$ cat config.mk
export PLATFORM = asap7
export DESIGN_NAME = alu_req_arbiter
export DESIGN_NICKNAME = d
export VERILOG_FILES = /design/src/rtl/alu_ctrl_pkg.sv /design/src/rtl/rr_arb_pick.sv /design/src/rtl/alu_req_arbiter.sv
export SDC_FILE = /design/constraint.sdc
export NUM_CORES = 1
export LEC_CHECK = 0
export ABC_AREA = 1
export BUFFER_PORTS_ARGS = -buffer_cell BUFx2_ASAP7_75t_R
export CORE_ASPECT_RATIO = 0.8
export CORE_MARGIN = 0.5
export CORE_UTILIZATION = 50
export CORNER = BC
export DETAILED_ROUTE_END_ITERATION = 8
export GPL_ROUTABILITY_DRIVEN = 0
export PLACE_DENSITY = 0.87
export RECOVER_POWER = 50
export SETUP_SLACK_MARGIN = 20.0
export SLEW_MARGIN = 30
export SYNTH_ARGS = -nofsm -noshare
export SYNTH_HDL_FRONTEND = slang
export SYNTH_SLANG_ARGS = --single-unit
$ cat constraint.sdc
# times in ps, capacitances in fF
create_clock -name CLK -period 340 [get_ports CLK]
set_clock_uncertainty 20 [all_clocks]
set_input_delay 34 -clock CLK [delete_from_list [all_inputs] [get_ports CLK]]
set_output_delay 34 -clock CLK [all_outputs]
set_load 1 [all_outputs]
$ cat src/rtl/alu_ctrl_pkg.sv
// Shared definitions for the ALU request arbiter: unit-select codes, FSM states,
// function-code field widths and the unit-select to enable decoder.
package alu_ctrl_pkg;

  localparam int FUN_WIDTH      = 4;
  localparam int UNIT_SEL_WIDTH = 2;
  localparam int UNIT_FUN_WIDTH = 2;
  localparam int NUM_UNITS      = 4;

  typedef logic [UNIT_SEL_WIDTH-1:0] unit_sel_t;

  localparam unit_sel_t UNIT_ARITH = 2'b00;
  localparam unit_sel_t UNIT_LOGIC = 2'b01;
  localparam unit_sel_t UNIT_CMP   = 2'b10;
  localparam unit_sel_t UNIT_SHIFT = 2'b11;

  typedef enum logic [1:0] {
    IDLE,
    ISSUE,
    WAIT,
    RESP
  } arb_state_t;

  // Enable vector bit order: [0] arith, [1] logic, [2] cmp, [3] shift.
  function automatic logic [NUM_UNITS-1:0] unit_enable(input unit_sel_t sel);
    logic [NUM_UNITS-1:0] en;
    en = '0;
    case (sel)
      UNIT_ARITH: en[0] = 1'b1;
      UNIT_LOGIC: en[1] = 1'b1;
      UNIT_CMP:   en[2] = 1'b1;
      UNIT_SHIFT: en[3] = 1'b1;
      default:    en    = '0;
    endcase
    return en;
  endfunction

endpackage

$ cat src/rtl/rr_arb_pick.sv
// Combinational grant picker: first set request at or after ptr, circularly.
// With ALU_ARB_FIXED_PRIORITY_EN defined, the lowest set index wins and ptr is ignored.
module rr_arb_pick #(
  parameter int NUM_REQ   = 4,
  parameter int IDX_WIDTH = $clog2(NUM_REQ)
) (
  input  logic [NUM_REQ-1:0]   req,
  input  logic [IDX_WIDTH-1:0] ptr,
  output logic [NUM_REQ-1:0]   gnt,
  output logic [IDX_WIDTH-1:0] idx,
  output logic                 found
);

`ifdef ALU_ARB_FIXED_PRIORITY_EN
  logic ptr_unused;
  assign ptr_unused = ^ptr;

  always_comb begin
    gnt   = '0;
    idx   = '0;
    found = 1'b0;
    for (int i = NUM_REQ - 1; i >= 0; i--) begin
      if (req[i]) begin
        idx   = IDX_WIDTH'(i);
        found = 1'b1;
      end
    end
    if (found) gnt[idx] = 1'b1;
  end
`else
  // cand[k] is the requester index k places after the pointer, wrapped.
  logic [IDX_WIDTH-1:0] cand [NUM_REQ];

  for (genvar gi = 0; gi < NUM_REQ; gi++) begin : g_cand
    logic [IDX_WIDTH:0] sum;
    assign sum = {1'b0, ptr} + (IDX_WIDTH+1)'(gi);
    assign cand[gi] = (sum >= (IDX_WIDTH+1)'(NUM_REQ))
                      ? IDX_WIDTH'(sum - (IDX_WIDTH+1)'(NUM_REQ))
                      : sum[IDX_WIDTH-1:0];
  end

  always_comb begin
    gnt   = '0;
    idx   = '0;
    found = 1'b0;
    for (int k = NUM_REQ - 1; k >= 0; k--) begin
      if (req[cand[k]]) begin
        idx   = cand[k];
        found = 1'b1;
      end
    end
    if (found) gnt[idx] = 1'b1;
  end
`endif

endmodule

$ cat src/rtl/alu_req_arbiter.sv
// Shares one four-unit ALU between NUM_REQ requesters: grant, issue, wait, respond.
// Optional macro ALU_ARB_FIXED_PRIORITY_EN selects fixed lowest-index priority.
module alu_req_arbiter
  import alu_ctrl_pkg::*;
#(
  parameter int NUM_REQ        = 4,
  parameter int OPD_WIDTH      = 16,
  parameter int RES_WIDTH      = 32,
  parameter int TIMEOUT_CYCLES = 15
) (
  input  logic                         CLK,
  input  logic                         RST,
  input  logic [NUM_REQ-1:0]           REQ,
  input  logic [NUM_REQ*OPD_WIDTH-1:0] REQ_A,
  input  logic [NUM_REQ*OPD_WIDTH-1:0] REQ_B,
  input  logic [NUM_REQ*FUN_WIDTH-1:0] REQ_FUN,
  output logic [NUM_REQ-1:0]           GNT,
  output logic signed [OPD_WIDTH-1:0]  ALU_A,
  output logic signed [OPD_WIDTH-1:0]  ALU_B,
  output logic [UNIT_FUN_WIDTH-1:0]    ALU_FUN,
  output logic                         ARITH_Enable,
  output logic                         LOGIC_Enable,
  output logic                         CMP_Enable,
  output logic                         SHIFT_Enable,
  input  logic [RES_WIDTH-1:0]         ALU_OUT,
  input  logic                         ALU_OUT_VALID,
  output logic [NUM_REQ-1:0]           RSP_VALID,
  output logic [RES_WIDTH-1:0]         RSP_DATA,
  output logic                         RSP_ERR
);

  localparam int IDX_WIDTH = $clog2(NUM_REQ);
  localparam int CNT_WIDTH = $clog2(TIMEOUT_CYCLES) + 1;

  logic signed [OPD_WIDTH-1:0] req_a_arr   [NUM_REQ];
  logic signed [OPD_WIDTH-1:0] req_b_arr   [NUM_REQ];
  logic [FUN_WIDTH-1:0]        req_fun_arr [NUM_REQ];

  for (genvar gi = 0; gi < NUM_REQ; gi++) begin : g_unpack
    assign req_a_arr[gi]   = REQ_A[gi*OPD_WIDTH +: OPD_WIDTH];
    assign req_b_arr[gi]   = REQ_B[gi*OPD_WIDTH +: OPD_WIDTH];
    assign req_fun_arr[gi] = REQ_FUN[gi*FUN_WIDTH +: FUN_WIDTH];
  end

  arb_state_t                  state_reg, state_next;
  logic [NUM_REQ-1:0]          gnt_reg, gnt_next;
  logic [IDX_WIDTH-1:0]        idx_reg, idx_next;
  logic [IDX_WIDTH-1:0]        ptr_reg, ptr_next;
  logic signed [OPD_WIDTH-1:0] a_reg, a_next;
  logic signed [OPD_WIDTH-1:0] b_reg, b_next;
  logic [UNIT_FUN_WIDTH-1:0]   fun_reg, fun_next;
  logic [NUM_UNITS-1:0]        en_reg, en_next;
  logic [NUM_REQ-1:0]          rsp_valid_reg, rsp_valid_next;
  logic [RES_WIDTH-1:0]        rsp_data_reg, rsp_data_next;
  logic                        rsp_err_reg, rsp_err_next;
  logic [CNT_WIDTH-1:0]        cnt_reg, cnt_next;

  logic [NUM_REQ-1:0]   pick_gnt;
  logic [IDX_WIDTH-1:0] pick_idx;
  logic                 pick_found;
  logic [FUN_WIDTH-1:0] pick_fun;

  rr_arb_pick #(
    .NUM_REQ   (NUM_REQ),
    .IDX_WIDTH (IDX_WIDTH)
  ) u_pick (
    .req   (REQ),
    .ptr   (ptr_reg),
    .gnt   (pick_gnt),
    .idx   (pick_idx),
    .found (pick_found)
  );

  assign pick_fun = req_fun_arr[pick_idx];

`ifdef ALU_ARB_FIXED_PRIORITY_EN
  logic idx_unused;
  assign idx_unused = ^idx_reg;
`endif

  always_ff @(posedge CLK) begin
    if (RST) begin
      state_reg     <= IDLE;
      gnt_reg       <= '0;
      idx_reg       <= '0;
      ptr_reg       <= '0;
      a_reg         <= '0;
      b_reg         <= '0;
      fun_reg       <= '0;
      en_reg        <= '0;
      rsp_valid_reg <= '0;
      rsp_data_reg  <= '0;
      rsp_err_reg   <= 1'b0;
      cnt_reg       <= '0;
    end else begin
      state_reg     <= state_next;
      gnt_reg       <= gnt_next;
      idx_reg       <= idx_next;
      ptr_reg       <= ptr_next;
      a_reg         <= a_next;
      b_reg         <= b_next;
      fun_reg       <= fun_next;
      en_reg        <= en_next;
      rsp_valid_reg <= rsp_valid_next;
      rsp_data_reg  <= rsp_data_next;
      rsp_err_reg   <= rsp_err_next;
      cnt_reg       <= cnt_next;
    end
  end

  always_comb begin
    state_next     = state_reg;
    gnt_next       = gnt_reg;
    idx_next       = idx_reg;
    ptr_next       = ptr_reg;
    a_next         = a_reg;
    b_next         = b_reg;
    fun_next       = fun_reg;
    en_next        = en_reg;
    rsp_valid_next = '0;
    rsp_data_next  = rsp_data_reg;
    rsp_err_next   = rsp_err_reg;
    cnt_next       = cnt_reg;

    case (state_reg)
      IDLE: begin
        if (pick_found) begin
          gnt_next   = pick_gnt;
          idx_next   = pick_idx;
          a_next     = req_a_arr[pick_idx];
          b_next     = req_b_arr[pick_idx];
          fun_next   = pick_fun[UNIT_FUN_WIDTH-1:0];
          en_next    = unit_enable(pick_fun[FUN_WIDTH-1 -: UNIT_SEL_WIDTH]);
          state_next = ISSUE;
        end
      end
      ISSUE: begin
        cnt_next   = '0;
        state_next = WAIT;
      end
      WAIT: begin
        // Response outputs are registered, so they are loaded on the way into RESP.
        if (ALU_OUT_VALID) begin
          rsp_data_next  = ALU_OUT;
          rsp_err_next   = 1'b0;
          rsp_valid_next = gnt_reg;
          gnt_next       = '0;
          en_next        = '0;
          fun_next       = '0;
          state_next     = RESP;
        end else if (cnt_reg == CNT_WIDTH'(TIMEOUT_CYCLES - 1)) begin
          rsp_data_next  = '0;
          rsp_err_next   = 1'b1;
          rsp_valid_next = gnt_reg;
          gnt_next       = '0;
          en_next        = '0;
          fun_next       = '0;
          state_next     = RESP;
        end else begin
          cnt_next = cnt_reg + CNT_WIDTH'(1);
        end
      end
      RESP: begin
`ifndef ALU_ARB_FIXED_PRIORITY_EN
        ptr_next = (idx_reg == IDX_WIDTH'(NUM_REQ - 1)) ? '0 : idx_reg + IDX_WIDTH'(1);
`endif
        state_next = IDLE;
      end
      default: state_next = IDLE;
    endcase
  end

  assign GNT          = gnt_reg;
  assign ALU_A        = a_reg;
  assign ALU_B        = b_reg;
  assign ALU_FUN      = fun_reg;
  assign ARITH_Enable = en_reg[0];
  assign LOGIC_Enable = en_reg[1];
  assign CMP_Enable   = en_reg[2];
  assign SHIFT_Enable = en_reg[3];
  assign RSP_VALID    = rsp_valid_reg;
  assign RSP_DATA     = rsp_data_reg;
  assign RSP_ERR      = rsp_err_reg;

endmodule

==> results of run 1 <==
[power breakdown]
| group | switching (mW) | total, mW | internal (mW) |
|---|---|---|---|
| combinational | 0.366 | 0.691 | 0.325 |
| clock | 0.166 | 0.322 | 0.156 |
| sequential | 0.0312 | 0.517 | 0.485 |
| total | 0.564 | 1.53 | 0.967 |
[cell families (layout without fill, tap and decap cells)]
| logic type | Yosys count | after routing | share of synthesized area (%) |
|---|---|---|---|
| AO/OA/AOI/OAI | 221 | 221 | 34.73 |
| buffers and inverters | 158 | 679 | 11.07 |
| AND/OR/NAND/NOR | 155 | 157 | 19.19 |
| flip-flops | 90 | 90 | 34.36 |
| XOR/XNOR | 3 | 3 | 0.6491 |
[worst reg2reg max path, delay by kind of cell, from the launching register on]
| kind | cells | stage delay, ps |
|---|---|---|
| and+or+nand+nor | 6 | 111 |
| buffers and inverters | 3 | 57 |
| AOI/OAI and AO/OA | 4 | 73 |
| DFF | 1 | 46 |
[cell usage in the layout (no fill, tap or decap), drive strengths merged, types with 2 or more instances in the layout]
master / instances
BUF: 555
NAND2: 36
XOR2: 2
OAI21: 18
AO21: 36
OAI22: 4
AOI22: 2
AO22: 84
DFFHQN: 90
OA21: 7
OA211: 4
AO32: 6
NOR3: 4
INV: 121
NOR2: 55
AOI21: 59
AND2: 44
AND3: 16
CKINVDC: 3
[metrics by stage]
step | utilization [%] | cells | setup slack (ps) | power [mW] | area (µm²)
2_1_floorplan | - | 627 | 49.57 | 0.9625 | 76.37
3_3_place_gp | 64.39 | 942 | 18.27 | 1.091 | 95.76
3_5_place_dp | 64.39 | 942 | 13.80 | 1.095 | 95.76
4_1_cts | 76.05 | 1154 | 19.20 | 1.465 | 113.1
5_1_grt | 80.01 | 1230 | 18.14 | 1.564 | 119.0
6_report | 80.01 | 1230 | 21.47 | 1.530 | 119.0
[layout make-up]
| type | count | share of cell area [%] |
|---|---|---|
| multi-input combinational | 381 | 35.27 |
| sequential | 90 | 22.06 |
| clock inverter | 5 | 1.005 |
| timing repair buffer | 544 | 33.79 |
| clock buffer | 11 | 1.507 |
| tap | 80 | 1.961 |
| inverter | 119 | 4.411 |
[layer usage]
metal | wire length, µm | global-route usage [%]
M5 | 194 | 6.806
M7 | 3 | 0.1911
M6 | 0 | 0
M4 | 322 | 4.840
M3 | 1380 | 34.30
M2 | 745 | 30.56
[timing repair]
item,4_1_cts,5_1_grt
resized for setup,1,5
hold buffers,194,71
hold endpoints to repair,66,42
setup buffers,1,4
setup endpoints to repair,15,34
pin swaps,1,5
cloned,1,1
[path summary, 6_finish.rpt]
| path | from | to | slack, ps | cells after the start |
|---|---|---|---|---|
| worst max-delay path | ptr_reg[0]$_SDFFE_PP0P_ | ALU_B[13]$_SDFFE_PP0P_ | 21 | 13 |
| worst min register to register | GNT[2]$_SDFFE_PP0P_ | RSP_VALID[2]$_SDFF_PP0_ | 21 | 2 |
| worst min-delay path | REQ_B[26] | ALU_B[10]$_SDFFE_PP0P_ | 0.3 | 5 |
| worst max register to register | ptr_reg[0]$_SDFFE_PP0P_ | ALU_B[13]$_SDFFE_PP0P_ | 21 | 13 |
==> out/qor.yml, run 1 <==
status: "finished clean"
end_kind: "flip-flop"
cts_made_buffers: 9
synth.most_common_cell: "INVx1"
first_global_vias: 7576
drtAntennaViolNets: 0
cp.required_ps: 359
drv_slew: 0
ir_drop_uv: 5588
synth_area_leader_cell: "DFFHQNx1"
die_y_um: 12.05
synthToLayoutAreaGrowth_pct: 55.80
criticalPathCategory: "flip-flop to flip-flop"
tritoncts: "built"
clock_sinks: 90
crit_path_frequent_cell: "NOR2x2"
fmax_mhz: 3139
holdWs_ps: 0.2743
synth_ff_type: "DFFHQNx1"
synthTopCellsByCount: "INVx1, DFFHQNx1, AOI21x1"
syn_area_um2: 76.37
grt_max_degree: 41
period_minus_slack_ps: 318.5
crit_family: "simple AND/OR/NAND/NOR gates"
hpwl_mm: 1.381
dr.pass1.iters: 5
maxSlewHeadroom_pct: 54.48
path_buf_inv: 3
yosysSeqAreaShare_pct: 34.36
antenna_cells: 0
io_buffer_count: 261
clock_path_buffers: 2
drv_cap: 0
grt_overflow: 0
ys_seq_elements: 90
cpPeakStageDelay_ps: 46
coreArea_um2: 148.7
setup_violations: 0
power.density_nw_per_um2: 12860
nFillCells: 567
synth_top_area_share_pct: 34.36
multiInputGateArea_um2: 41.96
syn-num-nets: 810
rsz0062_at_grt: "no"
row_count: 40
via_count: 8299
path_cells: "BUFx3, NAND2x2, AOI21x1, NOR2x1, OAI21x1, NOR2x2, NOR2x2, NOR2x2, BUFx6f, AO22x2, BUFx2, NOR2x1, AOI21x1"
htree_levels: 3
die_w_um: 14.82
hold_viol: 0
cts-root-buf: "BUFx4"
io_pins: 262
initial_core_util_pct: 51.35
leakage_nw: 69.79
clkLatencyLatePin_ps: 51
start_kind: "flip-flop"
tns_ps: 0
wl_per_cell_um: 2.152
worstMarginPinSlew_ps: 145.7
route.detailed.drc: 0
grt.total_usage_pct: 15.80
hold_path.class: "input port to flip-flop"
cpMaxStageDelayCell: "DFFHQNx1"
totalWireLength_mm: 2.647
die-area_um2: 178.6
layout.nets: 1328
synthCells: 627
drive_above_1_share_pct: 57.65
seq_area_um2: 26.24
clk_pin_slew_ps: 26
crit_path_max_fanout: 17
synth_area_leaders: "DFFHQNx1, AO22x1, AOI21x1, INVx1, AO22x2"
synth_cell_types: 29
drt-initial-drc-count: 138
syn_area_per_cell_um2: 0.1218
via_per_inst: 6.747
largest_reg_flops: 32
yosysWarnings: 1
async_flop_share_pct: 0
post-route-period-util_pct: 93.69
grt_pass1_wl_mm: 3.575
cp.arrival_ps: 338
Power figures use the tool's default switching activity.
==> inputs of run 2 (changes only) <==
CORE_UTILIZATION = 51   (was 50)
SYNTH_HIERARCHICAL = 1   (was not set)
SYNTH_MINIMUM_KEEP_SIZE = 0   (was not set)
==> out/qor.yml, run 2 <==
synth_area_leaders: "DFFHQNx1, OA21x2, AOI21x1, NAND2x1, NOR2x1"  # was DFFHQNx1, AO22x1, AOI21x1, INVx1, AO22x2
synth_cell_types: 25  # was 29
largest_reg_flops: 32  # unchanged
cpMaxStageDelayCell: "DFFHQNx1"  # unchanged
htree_levels: 3  # unchanged
leakage_nw: 73.47  # was 69.79 nW
antenna_cells: 0  # unchanged
power.density_nw_per_um2: 13890  # was 12860 nW/µm²
syn_area_um2: 85.34  # was 76.37 µm²
grt.total_usage_pct: 13.36  # was 15.80%
yosysWarnings: 33  # was 1
initial_core_util_pct: 52.19  # was 51.35%
tritoncts: "built"  # unchanged
cp.arrival_ps: 329  # was 338 ps
path_buf_inv: 6  # was 3
power.switching_uw: 568.8  # was 563.6 µW
hold_viol: 0  # unchanged
via_count: 7959  # was 8299
post-route-period-util_pct: 91.97  # was 93.69%
row_count: 42  # was 40
period_minus_slack_ps: 312.7  # was 318.5 ps
maxSlewHeadroom_pct: 38.40  # was 54.48%
worstMarginPinSlew_ps: 197.1  # was 145.7 ps
route.detailed.drc: 0  # unchanged
hold_path.class: "input port to flip-flop"  # unchanged
io_buffer_count: 261  # unchanged
crit_family: "buffers and inverters"  # was simple AND/OR/NAND/NOR gates
hpwl_mm: 1.457  # was 1.381 mm
p_sw_share_pct: 34.56  # was 36.83%
grt_max_degree: 58  # was 41
criticalPathCategory: "flip-flop to flip-flop"  # unchanged
synth_top_area_share_pct: 30.75  # was 34.36%
place_area_um2: 104.2  # was 95.76 µm²
totalWireLength_mm: 2.154  # was 2.647 mm
clk_pin_slew_ps: 22  # was 26 ps
ys_seq_elements: 90  # unchanged
yosysSeqAreaShare_pct: 30.75  # was 34.36%
synth.most_common_cell: "OA21x2"  # was INVx1
coreArea_um2: 163.5  # was 148.7 µm²
clock_path_buffers: 2  # unchanged
tns_ps: 0  # unchanged
grt_pass1_wl_mm: 3.437  # was 3.575 mm
synthCells: 745  # was 627
via_per_inst: 6.545  # was 6.747
io_pins: 262  # unchanged
p_clk_share_pct: 20.1  # was 21.1%
final_cell_area_um2: 118.5  # was 119.0 µm²
pwr-share-seq_pct: 31.4  # was 33.8%
grt_overflow: 0  # unchanged
syn_area_per_cell_um2: 0.1145  # was 0.1218 µm²
clock_sinks: 90  # unchanged
combPwrFrac_pct: 48.6  # was 45.2%
first_global_vias: 7681  # was 7576
syn-num-nets: 928  # was 810
layout_common_cells: "BUFx2, OA21x2, NAND2x1, INVx1, AOI21x1"  # was BUFx2, INVx1, DFFHQNx1, AOI21x1, AO22x1
synth_ff_type: "DFFHQNx1"  # unchanged
dr.pass1.iters: 4  # was 5
die_w_um: 15.46  # was 14.82 µm
die_y_um: 12.57  # was 12.05 µm
cpPeakStageDelay_ps: 43  # was 46 ps
intPower_mw: 1.077  # was 966.7 µW
async_flop_share_pct: 0  # unchanged
die-area_um2: 194.4  # was 178.6 µm²
crit_path_max_fanout: 37  # was 17
clkLatencyLatePin_ps: 48  # was 51 ps
drive_above_1_share_pct: 53.53  # was 57.65%
synthTopCellsByCount: "OA21x2, NAND2x1, INVx1"  # was INVx1, DFFHQNx1, AOI21x1
cts_made_buffers: 9  # unchanged
wl_per_cell_um: 1.771  # was 2.152 µm
drt-initial-drc-count: 133  # was 138
cp.required_ps: 357  # was 359 ps
synth_area_leader_cell: "DFFHQNx1"  # unchanged
synthToLayoutAreaGrowth_pct: 38.83  # was 55.80%
start_kind: "flip-flop"  # unchanged
end_kind: "flip-flop"  # unchanged
mostFrequentLayoutCell: "BUFx2"  # unchanged
rsz0062_at_grt: "no"  # unchanged
setup_violations: 0  # unchanged
cts-root-buf: "BUFx4"  # unchanged
fmax_mhz: 3198  # was 3139 MHz
drtAntennaViolNets: 0  # unchanged
layout.nets: 1310  # was 1328
drv_slew: 0  # unchanged
path_cells: "INVx2, BUFx6f, AND2x2, NOR2x1, OAI21x1, BUFx3, OAI21x1, NAND2x2, BUFx3, BUFx16f, OA21x2, OA21x2, NOR2x1, BUFx2, AOI21x1"  # was BUFx3, NAND2x2, AOI21x1, NOR2x1, OAI21x1, NOR2x2, NOR2x2, NOR2x2, BUFx6f, AO22x2, BUFx2, NOR2x1, AOI21x1
ir_drop_uv: 5790  # was 5588 µV
drv_cap: 0  # unchanged
status: "finished clean"  # unchanged
run 2: changes by cell type after synthesis, sizes merged, moves of 6 or more:
cell | before | now
AND2 | 44 | 2
AND3 | 16 | 8
AO22 | 84 | 0
AO32 | 6 | 0
AOI21 | 59 | 92
BUF | 39 | 51
INV | 119 | 109
NAND2 | 36 | 119
NOR2 | 53 | 75
OA21 | 7 | 134
run 2: final cells by class:
cell class	instances	area, µm²
multi-input combinational	495	50.21
fill	803	45.02
timing repair buffer	422	32.11
sequential	90	26.24
inverter	109	4.986
tap	84	2.449
clock buffer	15	2.406
clock inverter	1	0.07290
run 2: routing by layer:
layer / up-vias / wire, µm / global-route usage [%]
M3: 563 / 1060 / 27.19
M4: 202 / 211 / 3.896
M6: 0 / 0 / 0
M7: - / 0 / 0
M2: 4051 / 745 / 28.98
M5: 0 / 135 / 4.821
M1: 3143 / - / -
run 2: what timing repair did:
action                     in CTS  in global routing
setup endpoints to repair      22                 38
pin swaps                       3                  8
gates resized for setup         4                 11
setup buffers                   3                 11
hold endpoints to repair       70                  0
cloned                          1                  1
hold buffers                  133                  0
run 2: through the flow:
stage               hold slack, ps  power, mW  worst slack [ps]  util [%]  instances
finish                       2.365      1.646             27.30     72.46       1216
detailed placement           18.03      1.222            0.2627     63.76       1051
global route                0.7458      1.694             11.84     72.46       1216
CTS                          1.342      1.623             20.88     71.60       1204
floorplan                    16.46      1.080             29.80         -        745
global placement             17.66      1.217             9.101     63.76       1051
run 2: power groups by stage:
stage,clock network [mW],logic (mW),registers [mW]
detailed placement,0,0.691,0.532
finish,0.331,0.799,0.516
floorplan,0,0.553,0.527
global placement,0,0.687,0.531
global route,0.342,0.832,0.519
CTS,0.332,0.776,0.516
run 2: logic make-up (layout without fill, tap and decap cells):
family          after synthesis  in the layout  synth area share [%]
compound gates              284            284                 35.50
xor+xnor                      3              3                0.5638
buf+inv                     160            547                 10.76
flops                        90             90                 30.75
simple gates                208            208                 22.42
run 2: worst paths after layout:
kind                                start                 endpoint  slack (ps)  cells past startpoint
setup / recovery  ptr_reg[0]$_SDFFE_PP0P_   ALU_A[12]$_SDFFE_PP0P_          27                     15
hold / removal                  REQ_A[56]    ALU_A[8]$_SDFFE_PP0P_           2                      5
setup reg to reg  ptr_reg[0]$_SDFFE_PP0P_   ALU_A[12]$_SDFFE_PP0P_          27                     15
hold reg to reg   idx_reg[1]$_SDFFE_PP0P_  idx_reg[1]$_SDFFE_PP0P_          18                      1
run 2: worst reg2reg max path, delay by kind of cell (launching register included):
family	cells	stage delay, ps
AOI/OAI and AO/OA	5	77
DFF	1	43
buffers and inverters	6	98
and+or+nand+nor	4	64
==> inputs of run 3 (changes only) <==
==> constraint.sdc (replaced) <==
# times in ps, capacitances in fF
create_clock -name CLK -period 340 [get_ports CLK]
set_clock_uncertainty 20 [all_clocks]
set_input_delay 51 -clock CLK [delete_from_list [all_inputs] [get_ports CLK]]
set_output_delay 51 -clock CLK [all_outputs]
set_load 5 [all_outputs]
==> out/qor.yml, run 3 (synthesis results as in run 2) <==
crit_path_max_fanout: 25  # was 37
die-area_um2: 194.4  # unchanged
coreArea_um2: 163.5  # unchanged
grt.total_usage_pct: 12.31  # was 13.36%
pwr-share-seq_pct: 32.2  # was 31.4%
p_sw_share_pct: 39.46  # was 34.56%
route.detailed.drc: 0  # unchanged
cts-root-buf: "BUFx4"  # unchanged
largest_reg_flops: 32  # unchanged
p_clk_share_pct: 18.0  # was 20.1%
hold_path.class: "input port to flip-flop"  # unchanged
via_per_inst: 6.609  # was 6.545
clock_sinks: 90  # unchanged
dr.pass1.iters: 4  # unchanged
synthToLayoutAreaGrowth_pct: 29.27  # was 38.83%
totalWireLength_mm: 2.003  # was 2.154 mm
drv_slew: 0  # unchanged
setup_violations: 0  # unchanged
wl_per_cell_um: 1.803  # was 1.771 µm
wl_m2_um: 728  # was 745 µm
grt_overflow: 0  # unchanged
maxSlewHeadroom_pct: 41.20  # was 38.40%
nFillCells: 873  # was 803
start_kind: "flip-flop"  # unchanged
rsz0062_at_grt: "no"  # unchanged
drive_above_1_share_pct: 48.10  # was 53.53%
drtAntennaViolNets: 0  # unchanged
fin_util_pct: 67.47  # was 72.46%
via_count: 7343  # was 7959
worstMarginPinSlew_ps: 188.2  # was 197.1 ps
fmax_mhz: 3199  # was 3198 MHz
seq_area_um2: 26.24  # unchanged
first_global_vias: 7000  # was 7681
clkLatencyLatePin_ps: 49  # was 48 ps
finalPower_mw: 1.598  # was 1.646 mW
hpwl_mm: 1.468  # was 1.457 mm
period_minus_slack_ps: 312.6  # was 312.7 ps
clock_path_buffers: 2  # unchanged
cp.arrival_ps: 329  # about the same
criticalPathCategory: "flip-flop to flip-flop"  # unchanged
end_kind: "flip-flop"  # unchanged
power.switching_uw: 630.5  # was 568.8 µW
wl_m4_um: 207  # was 211 µm
combPwrFrac_pct: 49.7  # was 48.6%
io_pins: 262  # unchanged
row_count: 42  # unchanged
io_buffer_count: 261  # unchanged
cp.required_ps: 356  # was 357 ps
mostFrequentLayoutCell: "BUFx2"  # unchanged
drv_cap: 0  # unchanged
antenna_cells: 0  # unchanged
fin_cells: 1111  # was 1216
hold_viol: 0  # unchanged
grt_max_degree: 58  # unchanged
multiInputGateArea_um2: 49.98  # was 50.21 µm²
power.density_nw_per_um2: 14490  # was 13890 nW/µm²
status: "finished clean"  # unchanged
leakage_nw: 67.90  # was 73.47 nW
tritoncts: "built"  # unchanged
die_y_um: 12.57  # unchanged
grt_pass1_wl_mm: 3.168  # was 3.437 mm
layout.nets: 1205  # was 1310
cts_made_buffers: 9  # unchanged
post-route-period-util_pct: 91.95  # was 91.97%
drt-initial-drc-count: 114  # was 133
initial_core_util_pct: 52.19  # unchanged
layout_common_cells: "BUFx2, OA21x2, NAND2x1, INVx1, AOI21x1"  # unchanged
dp_cells: 1056  # was 1051
wl_m3_um: 927  # was 1.060 mm
die_w_um: 15.46  # unchanged
tns_ps: 0  # unchanged
ir_drop_uv: 6231  # was 5790 µV
htree_levels: 3  # unchanged
clk_pin_slew_ps: 23  # was 22 ps
intPower_uw: 967.3  # was 1.077 mW
-- run 3: critical path, cell delays in order, from the launching register on --
cell and delay [ps]:
DFFHQNx1 45, INVx2 10, BUFx4f 20, NAND2x1 15, INVx1 12, OAI21x1 14, OAI21x1 14, AOI21x1 16
NAND2x2 12, NAND2x2 20, BUFx16f 22, BUFx12f 17, OA21x2 18, OA21x2 16, OAI21x1 8, AOI21x1 10
-- run 3: metrics by stage --
| step | instance area (µm²) | setup WS (ps) | hold slack [ps] |
|---|---|---|---|
| 2_1_floorplan | 85.34 | 29.34 | 16.46 |
| 3_3_place_gp | 104.6 | 19.86 | 18.65 |
| 3_5_place_dp | 104.6 | 13.41 | 18.36 |
| 4_1_cts | 109.3 | 20.18 | 5.540 |
| 5_1_grt | 110.3 | 17.81 | 4.603 |
| 6_report | 110.3 | 27.37 | 7.309 |
-- run 3: repair_timing --
item | CTS | global route
pin swaps | 0 | 2
hold buffers | 32 | 0
endpoints found under the hold margin | 32 | 0
setup buffers | 0 | 5
gates cloned | 0 | 2
gates resized for setup | 3 | 8
endpoints found under the setup margin | 20 | 26
-- run 3: worst paths after layout --
path | end | cells past startpoint | slack [ps] | startpoint
worst min-delay path | ALU_A[4]$_SDFFE_PP0P_ | 4 | 7 | REQ_A[20]
worst min register to register | idx_reg[1]$_SDFFE_PP0P_ | 1 | 18 | idx_reg[1]$_SDFFE_PP0P_
worst max-delay path | ALU_FUN[1]$_SDFFE_PP0P_ | 15 | 27 | ptr_reg[0]$_SDFFE_PP0P_
worst max register to register | ALU_FUN[1]$_SDFFE_PP0P_ | 15 | 27 | ptr_reg[0]$_SDFFE_PP0P_
-- run 3: metal layers --
| metal | GRT usage, % | vias up | share of wire [%] |
|---|---|---|---|
| M1 | - | 2933 | - |
| M4 | 3.477 | 197 | 10 |
| M6 | 0 | 0 | 0 |
| M7 | 0 | - | 0 |
| M2 | 28.67 | 3673 | 36 |
| M5 | 4.926 | 0 | 7.0 |
| M3 | 23.16 | 540 | 46 |
-- run 3: final cells by class --
type | instances | share of cell area [%]
clock buffer | 11 | 1.441
clock inverter | 5 | 0.6344
inverter | 109 | 4.467
multi-input combinational | 495 | 45.31
sequential | 90 | 23.79
tap | 84 | 2.220
timing repair buffer | 316 | 22.09
timing repair inverter | 1 | 0.05287
-- run 3: power by group through the flow --
stage	Sequential [mW]	Combinational [mW]	Clock, mW
2_1_floorplan	0.527	0.624	0
3_3_place_gp	0.531	0.761	0
3_5_place_dp	0.531	0.766	0
4_1_cts	0.515	0.778	0.289
5_1_grt	0.518	0.827	0.301
6_report	0.515	0.795	0.288
